<file path="src/rtl/tlul_a_arbiter_if.sv">
// Bus bundle for the two-master TL-UL arbiter: packed upstream A/D channels
// plus the single downstream socket.
interface tlul_a_arbiter_if #(
  parameter int ADDR_WIDTH   = 32,
  parameter int DATA_WIDTH   = 32,
  parameter int MASK_WIDTH   = DATA_WIDTH / 8,
  parameter int SIZE_WIDTH   = 3,
  parameter int SRC_WIDTH    = 1,
  parameter int SINK_WIDTH   = 1,
  parameter int OPCODE_WIDTH = 3,
  parameter int PARAM_WIDTH  = 3
);
  // Upstream A channel, master i at slice i
  logic [1:0]                  m_a_valid;
  logic [1:0]                  m_a_ready;
  logic [2*OPCODE_WIDTH-1:0]   m_a_opcode;
  logic [2*PARAM_WIDTH-1:0]    m_a_param;
  logic [2*SIZE_WIDTH-1:0]     m_a_size;
  logic [2*SRC_WIDTH-1:0]      m_a_source;
  logic [2*ADDR_WIDTH-1:0]     m_a_address;
  logic [2*MASK_WIDTH-1:0]     m_a_mask;
  logic [2*DATA_WIDTH-1:0]     m_a_data;

  // Upstream D channel, fields broadcast to both masters
  logic [1:0]                  m_d_valid;
  logic [1:0]                  m_d_ready;
  logic [OPCODE_WIDTH-1:0]     m_d_opcode;
  logic [PARAM_WIDTH-1:0]      m_d_param;
  logic [SIZE_WIDTH-1:0]       m_d_size;
  logic [SRC_WIDTH-1:0]        m_d_source;
  logic [SINK_WIDTH-1:0]       m_d_sink;
  logic [DATA_WIDTH-1:0]       m_d_data;
  logic                        m_d_error;

  logic                        s_a_valid;
  logic                        s_a_ready;
  logic [OPCODE_WIDTH-1:0]     s_a_opcode;
  logic [PARAM_WIDTH-1:0]      s_a_param;
  logic [SIZE_WIDTH-1:0]       s_a_size;
  logic [SRC_WIDTH:0]          s_a_source;
  logic [ADDR_WIDTH-1:0]       s_a_address;
  logic [MASK_WIDTH-1:0]       s_a_mask;
  logic [DATA_WIDTH-1:0]       s_a_data;

  logic                        s_d_valid;
  logic                        s_d_ready;
  logic [OPCODE_WIDTH-1:0]     s_d_opcode;
  logic [PARAM_WIDTH-1:0]      s_d_param;
  logic [SIZE_WIDTH-1:0]       s_d_size;
  logic [SRC_WIDTH:0]          s_d_source;
  logic [SINK_WIDTH-1:0]       s_d_sink;
  logic [DATA_WIDTH-1:0]       s_d_data;
  logic                        s_d_error;

  modport slave (
    input  m_a_valid, m_a_opcode, m_a_param, m_a_size, m_a_source, m_a_address,
           m_a_mask, m_a_data, m_d_ready,
           s_a_ready,
           s_d_valid, s_d_opcode, s_d_param, s_d_size, s_d_source, s_d_sink,
           s_d_data, s_d_error,
    output m_a_ready,
           m_d_valid, m_d_opcode, m_d_param, m_d_size, m_d_source, m_d_sink,
           m_d_data, m_d_error,
           s_a_valid, s_a_opcode, s_a_param, s_a_size, s_a_source, s_a_address,
           s_a_mask, s_a_data,
           s_d_ready
  );

  modport master (
    output m_a_valid, m_a_opcode, m_a_param, m_a_size, m_a_source, m_a_address,
           m_a_mask, m_a_data, m_d_ready,
           s_a_ready,
           s_d_valid, s_d_opcode, s_d_param, s_d_size, s_d_source, s_d_sink,
           s_d_data, s_d_error,
    input  m_a_ready,
           m_d_valid, m_d_opcode, m_d_param, m_d_size, m_d_source, m_d_sink,
           m_d_data, m_d_error,
           s_a_valid, s_a_opcode, s_a_param, s_a_size, s_a_source, s_a_address,
           s_a_mask, s_a_data,
           s_d_ready
  );
endinterface

</file>
<file path="src/rtl/tlul_a_arbiter.sv">
// Two-master TL-UL arbiter: round-robin A channel with stall lock, D responses
// routed by source MSB, per-master outstanding throttling and error flag.
module tlul_a_arbiter #(
  parameter int ADDR_WIDTH      = 32,
  parameter int DATA_WIDTH      = 32,
  parameter int MASK_WIDTH      = DATA_WIDTH / 8,
  parameter int SIZE_WIDTH      = 3,
  parameter int SRC_WIDTH       = 1,
  parameter int SINK_WIDTH      = 1,
  parameter int OPCODE_WIDTH    = 3,
  parameter int PARAM_WIDTH     = 3,
  parameter int MAX_OUTSTANDING = 4
) (
  input  logic                  clk_100,
  input  logic                  reset_n,
  tlul_a_arbiter_if.slave       bus,
  output logic [7:0]            outstanding,
  output logic                  err_unexpected_d
);

  localparam logic [3:0] CNT_MAX = 4'(MAX_OUTSTANDING);

  typedef enum logic {ARB, HOLD} state_e;

  state_e     state_q, state_d;
  logic       rr_ptr_q, rr_ptr_d;
  logic       locked_idx_q, locked_idx_d;
  logic [3:0] cnt_q [2];
  logic [3:0] cnt_d [2];
  logic       err_q, err_d;

  logic [1:0] elig;
  logic       grant;
  logic       a_vld;
  logic       a_hs;
  logic [1:0] a_rdy;
  logic       d_idx;
  logic       d_hs;

  always_comb begin
    for (int i = 0; i < 2; i++) begin
      elig[i] = bus.m_a_valid[i] && (cnt_q[i] < CNT_MAX);
    end
  end

  // Once a request is presented and stalled, the lock keeps it on the socket
  // until accepted so the downstream sees stable valid/payload.
  always_comb begin
    state_d      = state_q;
    locked_idx_d = locked_idx_q;
    rr_ptr_d     = rr_ptr_q;
    grant        = rr_ptr_q;
    a_vld        = 1'b0;
    case (state_q)
      ARB: begin
        a_vld = reset_n && (|elig);
        if (!elig[rr_ptr_q] && elig[~rr_ptr_q]) grant = ~rr_ptr_q;
        if (a_vld && !bus.s_a_ready) begin
          state_d      = HOLD;
          locked_idx_d = grant;
        end
      end
      HOLD: begin
        grant = locked_idx_q;
        a_vld = reset_n && bus.m_a_valid[locked_idx_q];
        if (bus.s_a_ready) state_d = ARB;
      end
      default: state_d = ARB;
    endcase
    if (a_vld && bus.s_a_ready) rr_ptr_d = ~grant;
  end

  assign a_hs = a_vld && bus.s_a_ready;

  always_comb begin
    a_rdy        = 2'b00;
    a_rdy[grant] = a_vld && bus.s_a_ready;
  end

  assign bus.m_a_ready   = a_rdy;
  assign bus.s_a_valid   = a_vld;
  assign bus.s_a_opcode  = grant ? bus.m_a_opcode[OPCODE_WIDTH +: OPCODE_WIDTH]
                                 : bus.m_a_opcode[0 +: OPCODE_WIDTH];
  assign bus.s_a_param   = grant ? bus.m_a_param[PARAM_WIDTH +: PARAM_WIDTH]
                                 : bus.m_a_param[0 +: PARAM_WIDTH];
  assign bus.s_a_size    = grant ? bus.m_a_size[SIZE_WIDTH +: SIZE_WIDTH]
                                 : bus.m_a_size[0 +: SIZE_WIDTH];
  assign bus.s_a_address = grant ? bus.m_a_address[ADDR_WIDTH +: ADDR_WIDTH]
                                 : bus.m_a_address[0 +: ADDR_WIDTH];
  assign bus.s_a_mask    = grant ? bus.m_a_mask[MASK_WIDTH +: MASK_WIDTH]
                                 : bus.m_a_mask[0 +: MASK_WIDTH];
  assign bus.s_a_data    = grant ? bus.m_a_data[DATA_WIDTH +: DATA_WIDTH]
                                 : bus.m_a_data[0 +: DATA_WIDTH];
  assign bus.s_a_source  = {grant, grant ? bus.m_a_source[SRC_WIDTH +: SRC_WIDTH]
                                         : bus.m_a_source[0 +: SRC_WIDTH]};

  // The extra source MSB added on the A side names the owning master on D.
  assign d_idx             = bus.s_d_source[SRC_WIDTH];
  assign bus.m_d_valid     = (reset_n && bus.s_d_valid) ? (d_idx ? 2'b10 : 2'b01) : 2'b00;
  assign bus.s_d_ready     = reset_n && bus.m_d_ready[d_idx];
  assign d_hs              = bus.s_d_valid && bus.s_d_ready;
  assign bus.m_d_opcode    = bus.s_d_opcode;
  assign bus.m_d_param     = bus.s_d_param;
  assign bus.m_d_size      = bus.s_d_size;
  assign bus.m_d_source    = bus.s_d_source[SRC_WIDTH-1:0];
  assign bus.m_d_sink      = bus.s_d_sink;
  assign bus.m_d_data      = bus.s_d_data;
  assign bus.m_d_error     = bus.s_d_error;

  always_comb begin
    err_d = err_q;
    for (int i = 0; i < 2; i++) begin
      logic inc, dec;
      inc      = a_hs && (grant == 1'(i));
      dec      = d_hs && (d_idx == 1'(i));
      cnt_d[i] = cnt_q[i];
      if (inc && !dec) begin
        cnt_d[i] = cnt_q[i] + 4'd1;
      end else if (dec && !inc && (cnt_q[i] != 4'd0)) begin
        cnt_d[i] = cnt_q[i] - 4'd1;
      end
      // A response with nothing in flight is a protocol error; never underflow.
      if (dec && (cnt_q[i] == 4'd0)) err_d = 1'b1;
    end
  end

  always_ff @(posedge clk_100 or negedge reset_n) begin
    if (!reset_n) begin
      state_q      <= ARB;
      rr_ptr_q     <= 1'b0;
      locked_idx_q <= 1'b0;
      cnt_q[0]     <= 4'd0;
      cnt_q[1]     <= 4'd0;
      err_q        <= 1'b0;
    end else begin
      state_q      <= state_d;
      rr_ptr_q     <= rr_ptr_d;
      locked_idx_q <= locked_idx_d;
      cnt_q[0]     <= cnt_d[0];
      cnt_q[1]     <= cnt_d[1];
      err_q        <= err_d;
    end
  end

  assign outstanding      = {cnt_q[1], cnt_q[0]};
  assign err_unexpected_d = err_q;

endmodule
</file>
<file path="src/flat_wrapper.sv">
// flat-port wrapper written by rule: the top's interface ports become plain ports
module tlul_a_arbiter_flat 
#(
  parameter int ADDR_WIDTH      = 32,
  parameter int DATA_WIDTH      = 32,
  parameter int MASK_WIDTH      = DATA_WIDTH / 8,
  parameter int SIZE_WIDTH      = 3,
  parameter int SRC_WIDTH       = 1,
  parameter int SINK_WIDTH      = 1,
  parameter int OPCODE_WIDTH    = 3,
  parameter int PARAM_WIDTH     = 3,
  parameter int MAX_OUTSTANDING = 4
)
  (clk_100, reset_n, outstanding, err_unexpected_d, bus_m_a_valid, bus_m_a_opcode, bus_m_a_param, bus_m_a_size, bus_m_a_source, bus_m_a_address, bus_m_a_mask, bus_m_a_data, bus_m_d_ready, bus_s_a_ready, bus_s_d_valid, bus_s_d_opcode, bus_s_d_param, bus_s_d_size, bus_s_d_source, bus_s_d_sink, bus_s_d_data, bus_s_d_error, bus_m_a_ready, bus_m_d_valid, bus_m_d_opcode, bus_m_d_param, bus_m_d_size, bus_m_d_source, bus_m_d_sink, bus_m_d_data, bus_m_d_error, bus_s_a_valid, bus_s_a_opcode, bus_s_a_param, bus_s_a_size, bus_s_a_source, bus_s_a_address, bus_s_a_mask, bus_s_a_data, bus_s_d_ready);
  tlul_a_arbiter_if #(.ADDR_WIDTH(ADDR_WIDTH), .DATA_WIDTH(DATA_WIDTH), .MASK_WIDTH(MASK_WIDTH), .SIZE_WIDTH(SIZE_WIDTH), .SRC_WIDTH(SRC_WIDTH), .SINK_WIDTH(SINK_WIDTH), .OPCODE_WIDTH(OPCODE_WIDTH), .PARAM_WIDTH(PARAM_WIDTH)) bus_i ();
  input  logic clk_100;
  input  logic reset_n;
  output logic [7:0] outstanding;
  output logic err_unexpected_d;
  input wire logic [$bits(bus_i.m_a_valid)-1:0] bus_m_a_valid;
  input wire logic [$bits(bus_i.m_a_opcode)-1:0] bus_m_a_opcode;
  input wire logic [$bits(bus_i.m_a_param)-1:0] bus_m_a_param;
  input wire logic [$bits(bus_i.m_a_size)-1:0] bus_m_a_size;
  input wire logic [$bits(bus_i.m_a_source)-1:0] bus_m_a_source;
  input wire logic [$bits(bus_i.m_a_address)-1:0] bus_m_a_address;
  input wire logic [$bits(bus_i.m_a_mask)-1:0] bus_m_a_mask;
  input wire logic [$bits(bus_i.m_a_data)-1:0] bus_m_a_data;
  input wire logic [$bits(bus_i.m_d_ready)-1:0] bus_m_d_ready;
  input wire logic [$bits(bus_i.s_a_ready)-1:0] bus_s_a_ready;
  input wire logic [$bits(bus_i.s_d_valid)-1:0] bus_s_d_valid;
  input wire logic [$bits(bus_i.s_d_opcode)-1:0] bus_s_d_opcode;
  input wire logic [$bits(bus_i.s_d_param)-1:0] bus_s_d_param;
  input wire logic [$bits(bus_i.s_d_size)-1:0] bus_s_d_size;
  input wire logic [$bits(bus_i.s_d_source)-1:0] bus_s_d_source;
  input wire logic [$bits(bus_i.s_d_sink)-1:0] bus_s_d_sink;
  input wire logic [$bits(bus_i.s_d_data)-1:0] bus_s_d_data;
  input wire logic [$bits(bus_i.s_d_error)-1:0] bus_s_d_error;
  output wire logic [$bits(bus_i.m_a_ready)-1:0] bus_m_a_ready;
  output wire logic [$bits(bus_i.m_d_valid)-1:0] bus_m_d_valid;
  output wire logic [$bits(bus_i.m_d_opcode)-1:0] bus_m_d_opcode;
  output wire logic [$bits(bus_i.m_d_param)-1:0] bus_m_d_param;
  output wire logic [$bits(bus_i.m_d_size)-1:0] bus_m_d_size;
  output wire logic [$bits(bus_i.m_d_source)-1:0] bus_m_d_source;
  output wire logic [$bits(bus_i.m_d_sink)-1:0] bus_m_d_sink;
  output wire logic [$bits(bus_i.m_d_data)-1:0] bus_m_d_data;
  output wire logic [$bits(bus_i.m_d_error)-1:0] bus_m_d_error;
  output wire logic [$bits(bus_i.s_a_valid)-1:0] bus_s_a_valid;
  output wire logic [$bits(bus_i.s_a_opcode)-1:0] bus_s_a_opcode;
  output wire logic [$bits(bus_i.s_a_param)-1:0] bus_s_a_param;
  output wire logic [$bits(bus_i.s_a_size)-1:0] bus_s_a_size;
  output wire logic [$bits(bus_i.s_a_source)-1:0] bus_s_a_source;
  output wire logic [$bits(bus_i.s_a_address)-1:0] bus_s_a_address;
  output wire logic [$bits(bus_i.s_a_mask)-1:0] bus_s_a_mask;
  output wire logic [$bits(bus_i.s_a_data)-1:0] bus_s_a_data;
  output wire logic [$bits(bus_i.s_d_ready)-1:0] bus_s_d_ready;
  assign bus_i.m_a_valid = bus_m_a_valid;
  assign bus_i.m_a_opcode = bus_m_a_opcode;
  assign bus_i.m_a_param = bus_m_a_param;
  assign bus_i.m_a_size = bus_m_a_size;
  assign bus_i.m_a_source = bus_m_a_source;
  assign bus_i.m_a_address = bus_m_a_address;
  assign bus_i.m_a_mask = bus_m_a_mask;
  assign bus_i.m_a_data = bus_m_a_data;
  assign bus_i.m_d_ready = bus_m_d_ready;
  assign bus_i.s_a_ready = bus_s_a_ready;
  assign bus_i.s_d_valid = bus_s_d_valid;
  assign bus_i.s_d_opcode = bus_s_d_opcode;
  assign bus_i.s_d_param = bus_s_d_param;
  assign bus_i.s_d_size = bus_s_d_size;
  assign bus_i.s_d_source = bus_s_d_source;
  assign bus_i.s_d_sink = bus_s_d_sink;
  assign bus_i.s_d_data = bus_s_d_data;
  assign bus_i.s_d_error = bus_s_d_error;
  assign bus_m_a_ready = bus_i.m_a_ready;
  assign bus_m_d_valid = bus_i.m_d_valid;
  assign bus_m_d_opcode = bus_i.m_d_opcode;
  assign bus_m_d_param = bus_i.m_d_param;
  assign bus_m_d_size = bus_i.m_d_size;
  assign bus_m_d_source = bus_i.m_d_source;
  assign bus_m_d_sink = bus_i.m_d_sink;
  assign bus_m_d_data = bus_i.m_d_data;
  assign bus_m_d_error = bus_i.m_d_error;
  assign bus_s_a_valid = bus_i.s_a_valid;
  assign bus_s_a_opcode = bus_i.s_a_opcode;
  assign bus_s_a_param = bus_i.s_a_param;
  assign bus_s_a_size = bus_i.s_a_size;
  assign bus_s_a_source = bus_i.s_a_source;
  assign bus_s_a_address = bus_i.s_a_address;
  assign bus_s_a_mask = bus_i.s_a_mask;
  assign bus_s_a_data = bus_i.s_a_data;
  assign bus_s_d_ready = bus_i.s_d_ready;
  tlul_a_arbiter #(.ADDR_WIDTH(ADDR_WIDTH), .DATA_WIDTH(DATA_WIDTH), .MASK_WIDTH(MASK_WIDTH), .SIZE_WIDTH(SIZE_WIDTH), .SRC_WIDTH(SRC_WIDTH), .SINK_WIDTH(SINK_WIDTH), .OPCODE_WIDTH(OPCODE_WIDTH), .PARAM_WIDTH(PARAM_WIDTH), .MAX_OUTSTANDING(MAX_OUTSTANDING)) u_core (.clk_100(clk_100), .reset_n(reset_n), .bus(bus_i), .outstanding(outstanding), .err_unexpected_d(err_unexpected_d));
endmodule
</file>
<file path="config.mk">
export PLATFORM = ihp-sg13g2
export DESIGN_NAME = tlul_a_arbiter_flat
export DESIGN_NICKNAME = d
export VERILOG_FILES = /design/src/rtl/tlul_a_arbiter_if.sv /design/src/rtl/tlul_a_arbiter.sv /design/src/flat_wrapper.sv
export SDC_FILE = /design/constraint.sdc
export NUM_CORES = 1
export LEC_CHECK = 0
export ABC_AREA = 0
export ABC_CLOCK_PERIOD_IN_PS = 1800
export BUFFER_PORTS_ARGS = -buffer_cell sg13g2_buf_2
export CAP_MARGIN = 20
export CORE_UTILIZATION = 25
export DETAILED_ROUTE_END_ITERATION = 10
export GPL_ROUTABILITY_DRIVEN = 1
export PLACE_DENSITY = 0.68
export SLEW_MARGIN = 10
export SYNTH_ARGS = -nofsm -noshare
export SYNTH_HDL_FRONTEND = slang
export SYNTH_SLANG_ARGS = --single-unit
</file>
<file path="constraint.sdc">
create_clock -name clk_100 -period 1.8 [get_ports clk_100]
set_clock_uncertainty 0.1 [all_clocks]
set_input_delay 0.27 -clock clk_100 [delete_from_list [all_inputs] [get_ports clk_100]]
set_output_delay 0.27 -clock clk_100 [all_outputs]
set_load 0.1 [all_outputs]
</file>
Word-level counts from Yosys, hierarchy flattened. Index checks and enable logic that the tools add are counted.

$add $sub $neg: 4. Multiply operators: 0. Div/mod/pow operators: 0. Magnitude comparators: 8. Equality and inequality tests: 0. Shift-type cells: 0. Multiplexer cells: 31. Bitwise operators: 5. Reductions and logical operators: 38.

Operator list (number): 32-bit 2-to-1 mux (2); 1-bit logical AND (23); 4-bit 2-to-1 mux (5); 1-bit 2-to-1 mux (15); 1-bit by 2-bit < comparator with 1-bit output (second input constant) (5); 3-bit 2-to-1 mux (3); 4-bit by 1-bit adder with 4-bit output (second input constant) (2); 4-bit logical NOT (2); 4-bit by 3-bit < comparator with 1-bit output (second input constant) (2); 4-bit nonzero test (2); 4-bit by 1-bit subtractor with 4-bit output (second input constant) (2); 1-bit logical NOT (6); 1-bit case mux with 2 select lines (3); 2-bit nonzero test (3); 2-bit 2-to-1 mux (2); 1-bit inverter (4); 2-bit AND (1); 2-bit AND reduction (1); 2-bit OR reduction (1); 1-bit demux with 1-bit select (1); 1-bit >= comparator (second input constant) (1).

Flip-flop bits (word level): 12. Bits in latches: 0. RAM bits: 0. Bits in read-only memories: 0. Word-level logic and storage cells: 92. Memories kept: 0.

Logic depth before layout (Yosys ltp). Gate-level depths: netlist (run 1).

Depth in word-level cells: 15. Depth in mapped cells: 7. Depth with buffers taken out: 6.

Worst setup path after synthesis (run 1). Ideal clock, no wire load.

Path type: register -> register. Start point: register u_core.cnt_q, in the netlist u_core.outstanding[6]. End point: register u_core.cnt_q, in the netlist u_core.outstanding[0]. Library setup time: 0.126 ns. Arrival: 1.823 ns. Required time: 1.574 ns. Slack: -0.248 ns. Stages on the path, launching flop included: 6. Cells stage by stage: dfrbpq_1 > nor2_2 > nand3_1 > a21oi_1 > nor2_1 > mux2_1.

Word-level cells in the longest chain between the ends: 14. Elaborated cells between the ends (all ways): 22. Classes of those cells: order compare (1); mux (8); bitwise (1); reduce/logical (12).

RTL lines: start: declaration (line tlul_a_arbiter.sv:28) `logic [3:0] cnt_q [2];`; 4-bit by 3-bit < comparator with 1-bit output (*) (line tlul_a_arbiter.sv:42) `elig[i] = bus.m_a_valid[i] && (cnt_q[i] < CNT_MAX);`; 1-bit logical AND (*) (line tlul_a_arbiter.sv:42); 1-bit 2-to-1 mux (not written as such) (2 in series) (line tlul_a_arbiter.sv:57) `if (!elig[rr_ptr_q] && elig[~rr_ptr_q]) grant = ~rr_ptr_q;`; 1-bit logical NOT (line tlul_a_arbiter.sv:57); 1-bit logical AND (line tlul_a_arbiter.sv:57); 1-bit 2-to-1 mux (line tlul_a_arbiter.sv:57); 1-bit case mux with 2 select lines (line tlul_a_arbiter.sv:54) `case (state_q)`; 1-bit inverter (line tlul_a_arbiter.sv:114) `inc = a_hs && (grant == 1'(i));`; 1-bit logical AND (*) (line tlul_a_arbiter.sv:114); 1-bit logical NOT (line tlul_a_arbiter.sv:119) `end else if (dec && !inc && (cnt_q[i] != 4'd0)) begin`; 1-bit logical AND (2 in series) (line tlul_a_arbiter.sv:119); 2-bit nonzero test (no line).

Mark *: on every way between the ends. The rest lies on a longest branch, timed or not. The select of a mux whose other input is x is not followed. A chain may end at the register's enable or synchronous reset.

Worst setup path after layout (run 1).
Start point: register u_core.cnt_q, in the netlist u_core.outstanding[6]. End point: output bus_s_a_mask[1].

Word-level cells in the longest chain between the ends: 9. Elaborated cells between the ends (all ways): 11. Classes of those cells: order compare (1); mux (7); reduce/logical (3).

RTL lines: 4-bit by 3-bit < comparator with 1-bit output (*) (line tlul_a_arbiter.sv:42); 1-bit logical AND (*) (line tlul_a_arbiter.sv:42); 1-bit 2-to-1 mux (not written as such) (2 in series) (line tlul_a_arbiter.sv:57); 1-bit logical NOT (line tlul_a_arbiter.sv:57); 1-bit logical AND (*) (line tlul_a_arbiter.sv:57); 1-bit 2-to-1 mux (*) (line tlul_a_arbiter.sv:57); 1-bit case mux with 2 select lines (*) (line tlul_a_arbiter.sv:54); 4-bit 2-to-1 mux (*) (line tlul_a_arbiter.sv:90) `assign bus.s_a_mask = grant ? bus.m_a_mask[MASK_WIDTH +: MASK_WIDTH]`; end: declaration (line flat_wrapper.sv:53) `output wire logic [$bits(bus_i.s_a_mask)-1:0] bus_s_a_mask;`.

Marked as above.

==> results.json, run 1 <==
{
  "setup_viol": 11,
  "synth_area_um2": 3300,
  "cts_tree": "built",
  "p_leak_uw": 0.397,
  "nFillCells": 548,
  "drive_above_1_share_pct": 73.2,
  "yosysWarnings": 1,
  "grt_use_metal4_pct": 0.268,
  "violations": "negative setup slack",
  "crit_chain": "nor2_2 -> buf_1 -> nand3_1 -> a22oi_1 -> buf_2 -> buf_8 -> buf_8 -> buf_8 -> mux2_2 -> buf_16",
  "dp_slack_ps": -8.19,
  "ys_ff_latch": 12,
  "rows": 30,
  "critPathCaptureType": "output pin",
  "area_growth_pct": 175,
  "fmax_mhz": 552,
  "gr-total-overflow": 0,
  "arrival_ps": 1440,
  "die-area_um2": 22500,
  "clk_pin_slew_ps": 50,
  "cts-htree-levels": 1,
  "routabilityCongestion": 0.517,
  "route.detailed.drc": 0,
  "nets": 714,
  "fp.dieH_um": 150,
  "start_kind": "flip-flop",
  "top_usage_layer": "Metal2",
  "tap_cells": 0,
  "cellPowerDensity_nw_per_um2": 853,
  "cp.required_ps": 1430,
  "syn-num-nets": 450,
  "max-cap-violations": 0,
  "synth.area.top_cells": "mux2_1 45%, dfrbpq_1 18%, buf_1 9.9%, a21oi_1 4.1%, buf_2 2.5%",
  "hold_class": "in2reg",
  "metal3_usage_pct": 14.3,
  "synth.most_common_cell": "mux2_1",
  "cpPeakStageDelay_ps": 200,
  "cts-root-buf": "buf_4",
  "yosys-top-cells-count": "81 x mux2_1, 45 x buf_1, 15 x a21oi_1",
  "fin_cells": 503,
  "synth_top_cell_area_share_pct": 44.5,
  "cts_buffers": 3,
  "design.core.area_um2": 13000,
  "regToRegSetupSlack_ps": 60,
  "antennaDiodeCount": 0,
  "clk_latency_ps": 170,
  "ys.flop_type": "dfrbpq_1",
  "worstSetupPathType": "reg2out",
  "dp.final_hpwl_mm": 16.0,
  "grt_max_degree": 9,
  "crit_buf_inv": 6,
  "routed_via_density": 5.44,
  "status": "finished, violations left",
  "pin_count": 347,
  "metal2_usage_pct": 28.3,
  "maxSlewHeadroom_pct": 87.5,
  "fin_crit_sh_pct": 101,
  "cts_buffer_depth": 2,
  "track_usage_pct": 10.3,
  "multi_input_area_um2": 2400,
  "crit_fanout": 7,
  "cts_sinks": 12,
  "antenna_found_initial": 0,
  "yosys.area.top_type": "mux2_1",
  "ys_types": 22,
  "start_util_pct": 25.5,
  "port_buffers": 258,
  "path_common_cell": "buf_8",
  "cp_slowest_cell": "dfrbpq_2",
  "grt_pass1_wl_mm": 24.6,
  "vias": 2734,
  "grt_pass1_vias": 2802,
  "syn_inst": 241,
  "yosysSeqAreaShare_pct": 17.8,
  "irDropWorstVdd_uv": 8580,
  "syn_avg_cell_area_um2": 13.7,
  "finalMaxSlewViolations": 0,
  "rsz0062_at_grt": "true",
  "area.sequential_um2": 597,
  "wl_per_cell_um": 36.7,
  "setup_ws_ps": -12.6,
  "final_hold_viol_count": 0,
  "drv_fanout": 0,
  "cp_top_family": "buffers and inverters",
  "drt-initial-drc-count": 187,
  "dp_cells": 470,
  "wl_mm": 18.4,
  "ant_nets": 0,
  "die_w_um": 150,
  "tightest_slew_ps": 313,
  "period_needed_ps": 1810,
  "dr.pass1.iters": 4
}
-- worst register-to-register path, stage delays in order (launching register included) --
cell and delay [ps]:
dfrbpq_2 200, nor2_2 80, buf_2 100, buf_8 70, buf_1 70, buf_1 70
buf_1 70, buf_1 70, buf_1 70, buf_1 70, buf_1 60, buf_1 60
buf_1 70, buf_1 70, buf_1 80, buf_2 80, nand2_2 50, o21ai_1 40
a21oi_1 80, nor2_1 60
-- kinds of logic (layout without fill, tap and decap cells) --
logic type,Yosys count,count (layout),share of synthesized area (%)
multiplexers,81,81,44.5
buffers and inverters,65,327,14.2
AND/OR/NAND/NOR,50,50,13.6
AO/OA/AOI/OAI,33,33,9.94
flip-flops,12,12,17.8
-- state kept, by name, summed over array words and instances, names as in the netlist --
register,count
u_core.err_unexpected_d,1
u_core.locked_idx_q,1
u_core.outstanding,8
u_core.rr_ptr_q,1
u_core.state_q,1
-- report_power, final --
part           internal (uW)  switching [uW]  total [uW]
combinational           3530            3540        7070
clock                   61.4            58.5         120
sequential               498            67.7         565
total                   4080            3670        7750
-- final cells by class --
| cell class | count | share of cell area, % |
|---|---|---|
| clock buffer | 3 | 0.479 |
| timing repair buffer | 313 | 65.9 |
| multi-input combinational | 164 | 26.4 |
| sequential | 12 | 6.57 |
| inverter | 11 | 0.679 |
-- cell usage in the layout (no fill, tap or decap), drive strengths merged, types with 4 or more instances in the layout --
cell type / n
and3: 4
inv: 11
and2: 4
nor2b: 5
a22oi: 4
nand2: 10
nand4: 4
dfrbpq: 12
nor2: 11
a21o: 6
a21oi: 15
buf: 316
nor3: 5
o21ai: 8
mux2: 81
-- final timing paths --
check,from,endpoint,cells after the start
setup reg to reg,u_core.outstanding[6],u_core.state_q,19
hold / removal,bus_s_a_ready,u_core.state_q,2
setup / recovery,u_core.outstanding[6],bus_s_a_mask[1],10
min in group asynchronous,reset_n,u_core.outstanding[3],1
hold reg to reg,u_core.err_unexpected_d,u_core.err_unexpected_d,2
max in group asynchronous,reset_n,u_core.outstanding[1],2
-- what timing repair did --
action                     in CTS  in global routing
pin swaps                       4                  6
setup endpoints to repair      71                 81
setup buffers                  28                  9
gates cloned                    0                  0
resized for setup              10                 40
hold buffers                    0                  0
-- per-layer routing --
metal	wire (um)	part of all wire, %
Metal5	0	0
Metal4	503	2.7
Metal3	7110	39
Metal2	10800	59
-- stage by stage --
| stage | setup TNS (ps) | area, um^2 | hold slack (ps) | utilization, % | total power [uW] |
|---|---|---|---|---|---|
| 4_1_cts | -46.0 | 8780 | 132 | 67.8 | 7380 |
| 3_5_place_dp | -10.5 | 8480 | 203 | 65.4 | 7100 |
| 2_1_floorplan | 0 | 3440 | 190 | - | 4200 |
| 6_report | -43.4 | 9090 | 131 | 70.2 | 7750 |
| 3_3_place_gp | 0 | 8480 | 193 | 65.4 | 7020 |
| 5_1_grt | -5170 | 9090 | 125 | 70.2 | 7950 |
Note: power is estimated with default switching activity, not from simulation.
==> run 2, diff against run 1 <==
--- a/config.mk
+++ b/config.mk
@@ -13,6 +13,7 @@
 export DETAILED_ROUTE_END_ITERATION = 10
 export GPL_ROUTABILITY_DRIVEN = 1
 export PLACE_DENSITY = 0.68
+export SKIP_LAST_GASP = 1
 export SLEW_MARGIN = 10
 export SYNTH_ARGS = -nofsm -noshare
 export SYNTH_HDL_FRONTEND = slang
==> run 2 against run 1 <==
  * The flow now finishes without violations
  * Power fell by 0.59%
  * First-iteration DRC count increased by 7.0%
  * Global-route usage did not move
  * Routed wire length decreased by 0.27%
  * Worst hold slack hardly changed
  * Register-to-register slack barely moved
  * Flip-flop and latch count stayed put
  * Via count about the same
  * Final cell count unchanged
  * Die area stayed put
  * Sequential share of layout area hardly changed
  * Design area is 0.36% lower
==> results.json, run 2 (synthesis results as in run 1) <==
{
  "status": "complete, no violations",
  "worstSetupPathType": "reg2out",
  "p_seq_share_pct": 7.3,
  "vias": 2736,
  "final_common_cell": "buf_2",
  "setup_viol": 0,
  "rsz0062_at_grt": "true",
  "tap_cells": 0,
  "cts_buffer_depth": 2,
  "cts_sinks": 12,
  "die_w_um": 150,
  "clk_pin_slew_ps": 50,
  "route.detailed.drc": 0,
  "total_power_uw": 7710,
  "wl_mm": 18.4,
  "dr.pass1.iters": 4,
  "cts_buffers": 3,
  "start_kind": "flip-flop",
  "grt_pass1_wl_mm": 24.6,
  "grt_pass1_vias": 2802,
  "fp.dieH_um": 150,
  "ant_nets": 0,
  "finalMaxSlewViolations": 0,
  "final_hold_viol_count": 0,
  "clk_latency_ps": 170,
  "irDropWorstVdd_uv": 8600,
  "crit_fanout": 7,
  "antenna_found_initial": 0,
  "dpl_cell_area_um2": 8480,
  "largest_reg_flops": 8,
  "nets": 714,
  "antennaDiodeCount": 0,
  "internal_power_uw": 4050,
  "p_leak_uw": 0.397,
  "power_frac_comb_pct": 91.1,
  "tightest_slew_ps": 313,
  "setup_ws_ps": 0.167,
  "p_switching_uw": 3660,
  "wl_per_cell_um": 36.6,
  "area_growth_pct": 174,
  "dp_slack_ps": -8.19,
  "clkPwrFrac_pct": 1.6,
  "drive_above_1_share_pct": 73.0,
  "maxSlewHeadroom_pct": 87.5,
  "design.core.area_um2": 13000,
  "routabilityCongestion": 0.517,
  "cellPowerDensity_nw_per_um2": 851,
  "arrival_ps": 1430,
  "start_util_pct": 25.5,
  "pin_count": 347,
  "final_cell_area_um2": 9060,
  "max-cap-violations": 0,
  "p_sw_share_pct": 47.5,
  "grt_max_degree": 9,
  "cts-htree-levels": 1,
  "drt-initial-drc-count": 200,
  "fin_crit_sh_pct": 100,
  "cp.required_ps": 1430,
  "drt-metal2-wl_mm": 10.8,
  "wl_metal4_um": 508,
  "period_needed_ps": 1800,
  "fmax_mhz": 556,
  "track_usage_pct": 10.3,
  "rows": 30,
  "critPathCaptureType": "output pin",
  "die-area_um2": 22500,
  "hold_class": "in2reg",
  "dp.final_hpwl_mm": 16.0,
  "drv_fanout": 0,
  "finalSetupTns_ps": 0,
  "port_buffers": 258,
  "gr-total-overflow": 0,
  "routed_via_density": 5.44,
  "wl_metal3_mm": 7.09,
  "hold_buffers": 0,
  "cts_tree": "built",
  "layout_common_cells": "180 x buf_2, 83 x buf_16, 75 x mux2_2, 36 x buf_1, 14 x a21oi_1",
  "cts-root-buf": "buf_4"
}
[run 2: changes by cell type in the layout (fill, tap and decap cells not counted)]
cell    before  now
buf_1       35   36
buf_16      84   83
buf_2      181  180
buf_4        6    7
[run 2: power by group through the flow]
stage | clock (uW) | sequential (uW) | combinational, uW
2_1_floorplan | 0 | 802 | 3400
3_3_place_gp | 0 | 563 | 6460
3_5_place_dp | 0 | 571 | 6530
4_1_cts | 123 | 561 | 6700
5_1_grt | 133 | 577 | 7200
6_report | 120 | 565 | 7020
[run 2: final timing paths]
| path | slack (ps) | depth (start not counted) | start | to |
|---|---|---|---|---|
| setup / recovery | 0.2 | 10 | u_core.outstanding[6] | bus_s_a_mask[1] |
| setup reg to reg | 50 | 19 | u_core.outstanding[6] | u_core.state_q |
| hold reg to reg | 210 | 2 | u_core.err_unexpected_d | u_core.err_unexpected_d |
| max in group asynchronous | 1110 | 2 | reset_n | u_core.outstanding[1] |
| min in group asynchronous | 230 | 1 | reset_n | u_core.outstanding[3] |
| hold / removal | 130 | 2 | bus_s_a_ready | u_core.state_q |
[run 2: final cells by class]
class / count / area [um^2]
Timing Repair Buffer: 313 / 5950
Inverter: 11 / 61.7
Fill cell: 553 / 3900
Multi-Input combinational cell: 164 / 2400
Clock buffer: 3 / 43.5
Sequential cell: 12 / 597
[run 2: timing repair]
item / CTS / global route
gates cloned: 0 / 0
gates resized for setup: 10 / 37
endpoints found under the setup margin: 71 / 81
pin swaps: 4 / 6
setup buffers: 28 / 9
[run 2: metrics by stage]
| stage | util [%] | hold slack (ps) | cells |
|---|---|---|---|
| floorplan | - | 190 | 241 |
| global placement | 65.4 | 193 | 470 |
| detailed placement | 65.4 | 203 | 470 |
| CTS | 67.8 | 132 | 501 |
| global route | 69.9 | 125 | 503 |
| finish | 69.9 | 131 | 503 |
[run 2: worst max-delay path: stages (launching register included)]
cell,delay (ps)
dfrbpq_2,190
nor2_2,80
buf_1,90
nand3_1,100
a22oi_1,110
buf_2,120
buf_8,90
buf_8,80
buf_8,70
mux2_2,200
buf_16,100
[run 2: metal layers]
metal	share of wire, %	vias up	GRT usage, %
Metal2	59	1302	28.3
Metal1	-	1344	-
Metal3	39	88	14.3
Metal4	2.8	2	0.268
Metal5	0.011	-	0
==> run 3, diff against run 2 <==
==> constraint.sdc (replaced) <==
create_clock -name clk_100 -period 1.8 [get_ports clk_100]
set_clock_uncertainty 0.1 [all_clocks]
set_input_delay 0.27 -clock clk_100 [delete_from_list [all_inputs] [get_ports clk_100]]
set_output_delay 0.27 -clock clk_100 [all_outputs]
set_load 0.005 [all_outputs]
==> run 3 against run 2 <==
  * Non-clock buffer count fell by 19
  * Critical endpoint is now bus_s_a_data[14]
  * Routed wire length is 14% lower
  * Final cell count shrank 3.8%
  * Sequential power decreased by 1%
==> results.json, run 3 (synthesis results as in run 1) <==
{
  "status": "complete, no violations",
  "rows": 30,
  "nets": 695,
  "wl_metal4_um": 864,
  "start_util_pct": 25.5,
  "fp.dieH_um": 150,
  "design.core.area_um2": 13000,
  "final_common_cell": "buf_2",
  "dp.final_hpwl_mm": 14.5,
  "routed_via_density": 5.42,
  "antenna_found_initial": 0,
  "final_hold_viol_count": 0,
  "irDropWorstVdd_uv": 3600,
  "largest_reg_flops": 8,
  "clk_pin_slew_ps": 40,
  "tap_cells": 0,
  "regToRegSetupSlack_ps": 290,
  "wl_metal3_mm": 7.29,
  "cts-root-buf": "buf_4",
  "drt-initial-drc-count": 167,
  "pin_count": 347,
  "grt_pass1_wl_mm": 21.4,
  "layout_common_cells": "264 x buf_2, 81 x mux2_1, 24 x buf_1, 15 x a21oi_1, 11 x inv_1",
  "cts_buffer_depth": 2,
  "clk_latency_ps": 170,
  "crit_fanout": 8,
  "setup_viol": 0,
  "grt_max_degree": 9,
  "cts_buffers": 3,
  "vias": 2622,
  "period_needed_ps": 1690,
  "area_growth_pct": 70.6,
  "hold_buffers": 0,
  "dp_cells": 469,
  "grt_pass1_vias": 2621,
  "die-area_um2": 22500,
  "p_leak_uw": 0.498,
  "r2r_end": "u_core.outstanding[7]",
  "min_to": "u_core.state_q",
  "gr-total-overflow": 0,
  "dr.pass1.iters": 4,
  "start_kind": "flip-flop",
  "wl_mm": 15.9,
  "cts_tree": "built",
  "path_common_cell": "buf_2",
  "drt-metal2-wl_mm": 7.65,
  "max-cap-violations": 0,
  "critPathCaptureType": "output pin",
  "nFillCells": 821,
  "cp.required_ps": 1430,
  "crit_chain": "nor2b_1 -> and2_1 -> a22oi_1 -> buf_8 -> buf_4 -> buf_2 -> mux2_1 -> buf_2",
  "antennaDiodeCount": 0,
  "cellPowerDensity_nw_per_um2": 483,
  "port_buffers": 258,
  "fmax_mhz": 590,
  "wl_per_cell_um": 32.8,
  "dpl_cell_area_um2": 5450,
  "drive_above_1_share_pct": 57.9,
  "cts-htree-levels": 1,
  "drv_fanout": 0,
  "fin_crit_sh_pct": 94.2,
  "worstSetupPathType": "reg2out",
  "hold_depth": 2,
  "maxSlewHeadroom_pct": 86.6,
  "arrival_ps": 1320,
  "die_w_um": 150,
  "cpPeakStageDelay_ps": 230,
  "ant_nets": 0,
  "final_cell_area_um2": 5630,
  "timing.rr.start": "u_core.state_q",
  "track_usage_pct": 8.66,
  "route.detailed.drc": 0,
  "finalSetupTns_ps": 0,
  "tightest_slew_ps": 336,
  "finalMaxSlewViolations": 0,
  "cp_slowest_cell": "dfrbpq_2",
  "min_from": "bus_s_a_ready",
  "reg2reg_depth": 8,
  "cts_sinks": 12,
  "fin_cells": 484,
  "routabilityCongestion": 0.598,
  "hold_class": "in2reg"
}
[run 3: stage by stage]
stage	util, %	total power [uW]	worst slack [ps]	hold WS, ps
after floorplan	-	1650	304	183
after global placement	42.0	2480	114	190
after detailed placement	42.0	2510	53.4	206
after CTS	42.6	2660	7.80	135
after global routing	43.5	2910	-6.36	137
final	43.5	2720	105	140
[run 3: layout make-up]
type,instances,area (um^2),share of cell area (%)
multi-input cells,164,2250,39.9
flip-flops and latches,12,597,10.6
inverters,11,59.9,1.06
clock buffers,3,43.5,0.773
repair buffers,294,2680,47.6
[run 3: how the worst max path moves through the flow]
| stage | slack (ps) | start | end |
|---|---|---|---|
| floorplan | 300 | u_core.outstanding[6] | bus_s_a_address[10] |
| global placement | 110 | bus_m_a_valid[1] | bus_s_a_data[15] |
| detailed placement | 50 | bus_m_a_valid[0] | bus_s_a_size[1] |
| CTS | 8 | u_core.outstanding[6] | bus_s_a_address[28] |
| global route | -6 | u_core.outstanding[7] | bus_s_a_size[1] |
| finish | 110 | u_core.state_q | bus_s_a_data[14] |
[run 3: critical path, delay by kind of cell, from the launching register on]
kind,cells,cell delay (ps)
buffers and inverters,4,440
flip-flops,1,230
AND/OR/NAND/NOR,2,180
multiplexers,1,160
AO/OA/AOI/OAI,1,150
[run 3: what timing repair did]
action                     in CTS  in global routing
setup endpoints to repair      49                 64
setup buffers                   2                 10
pin swaps                       3                  3
resized for setup               7                 11
[run 3: metal layers]
layer	track usage [%]	vias up	part of all wire, %
Metal1	-	1303	-
Metal3	13.7	109	46
Metal4	1.21	4	5.4
Metal2	20.7	1206	48
Metal5	0	-	0.29
[run 3: where the power goes]
part	internal, uW	switching, uW
Combinational	1240	809
Sequential	498	60.8
Clock	61.3	55.3
Total	1800	925
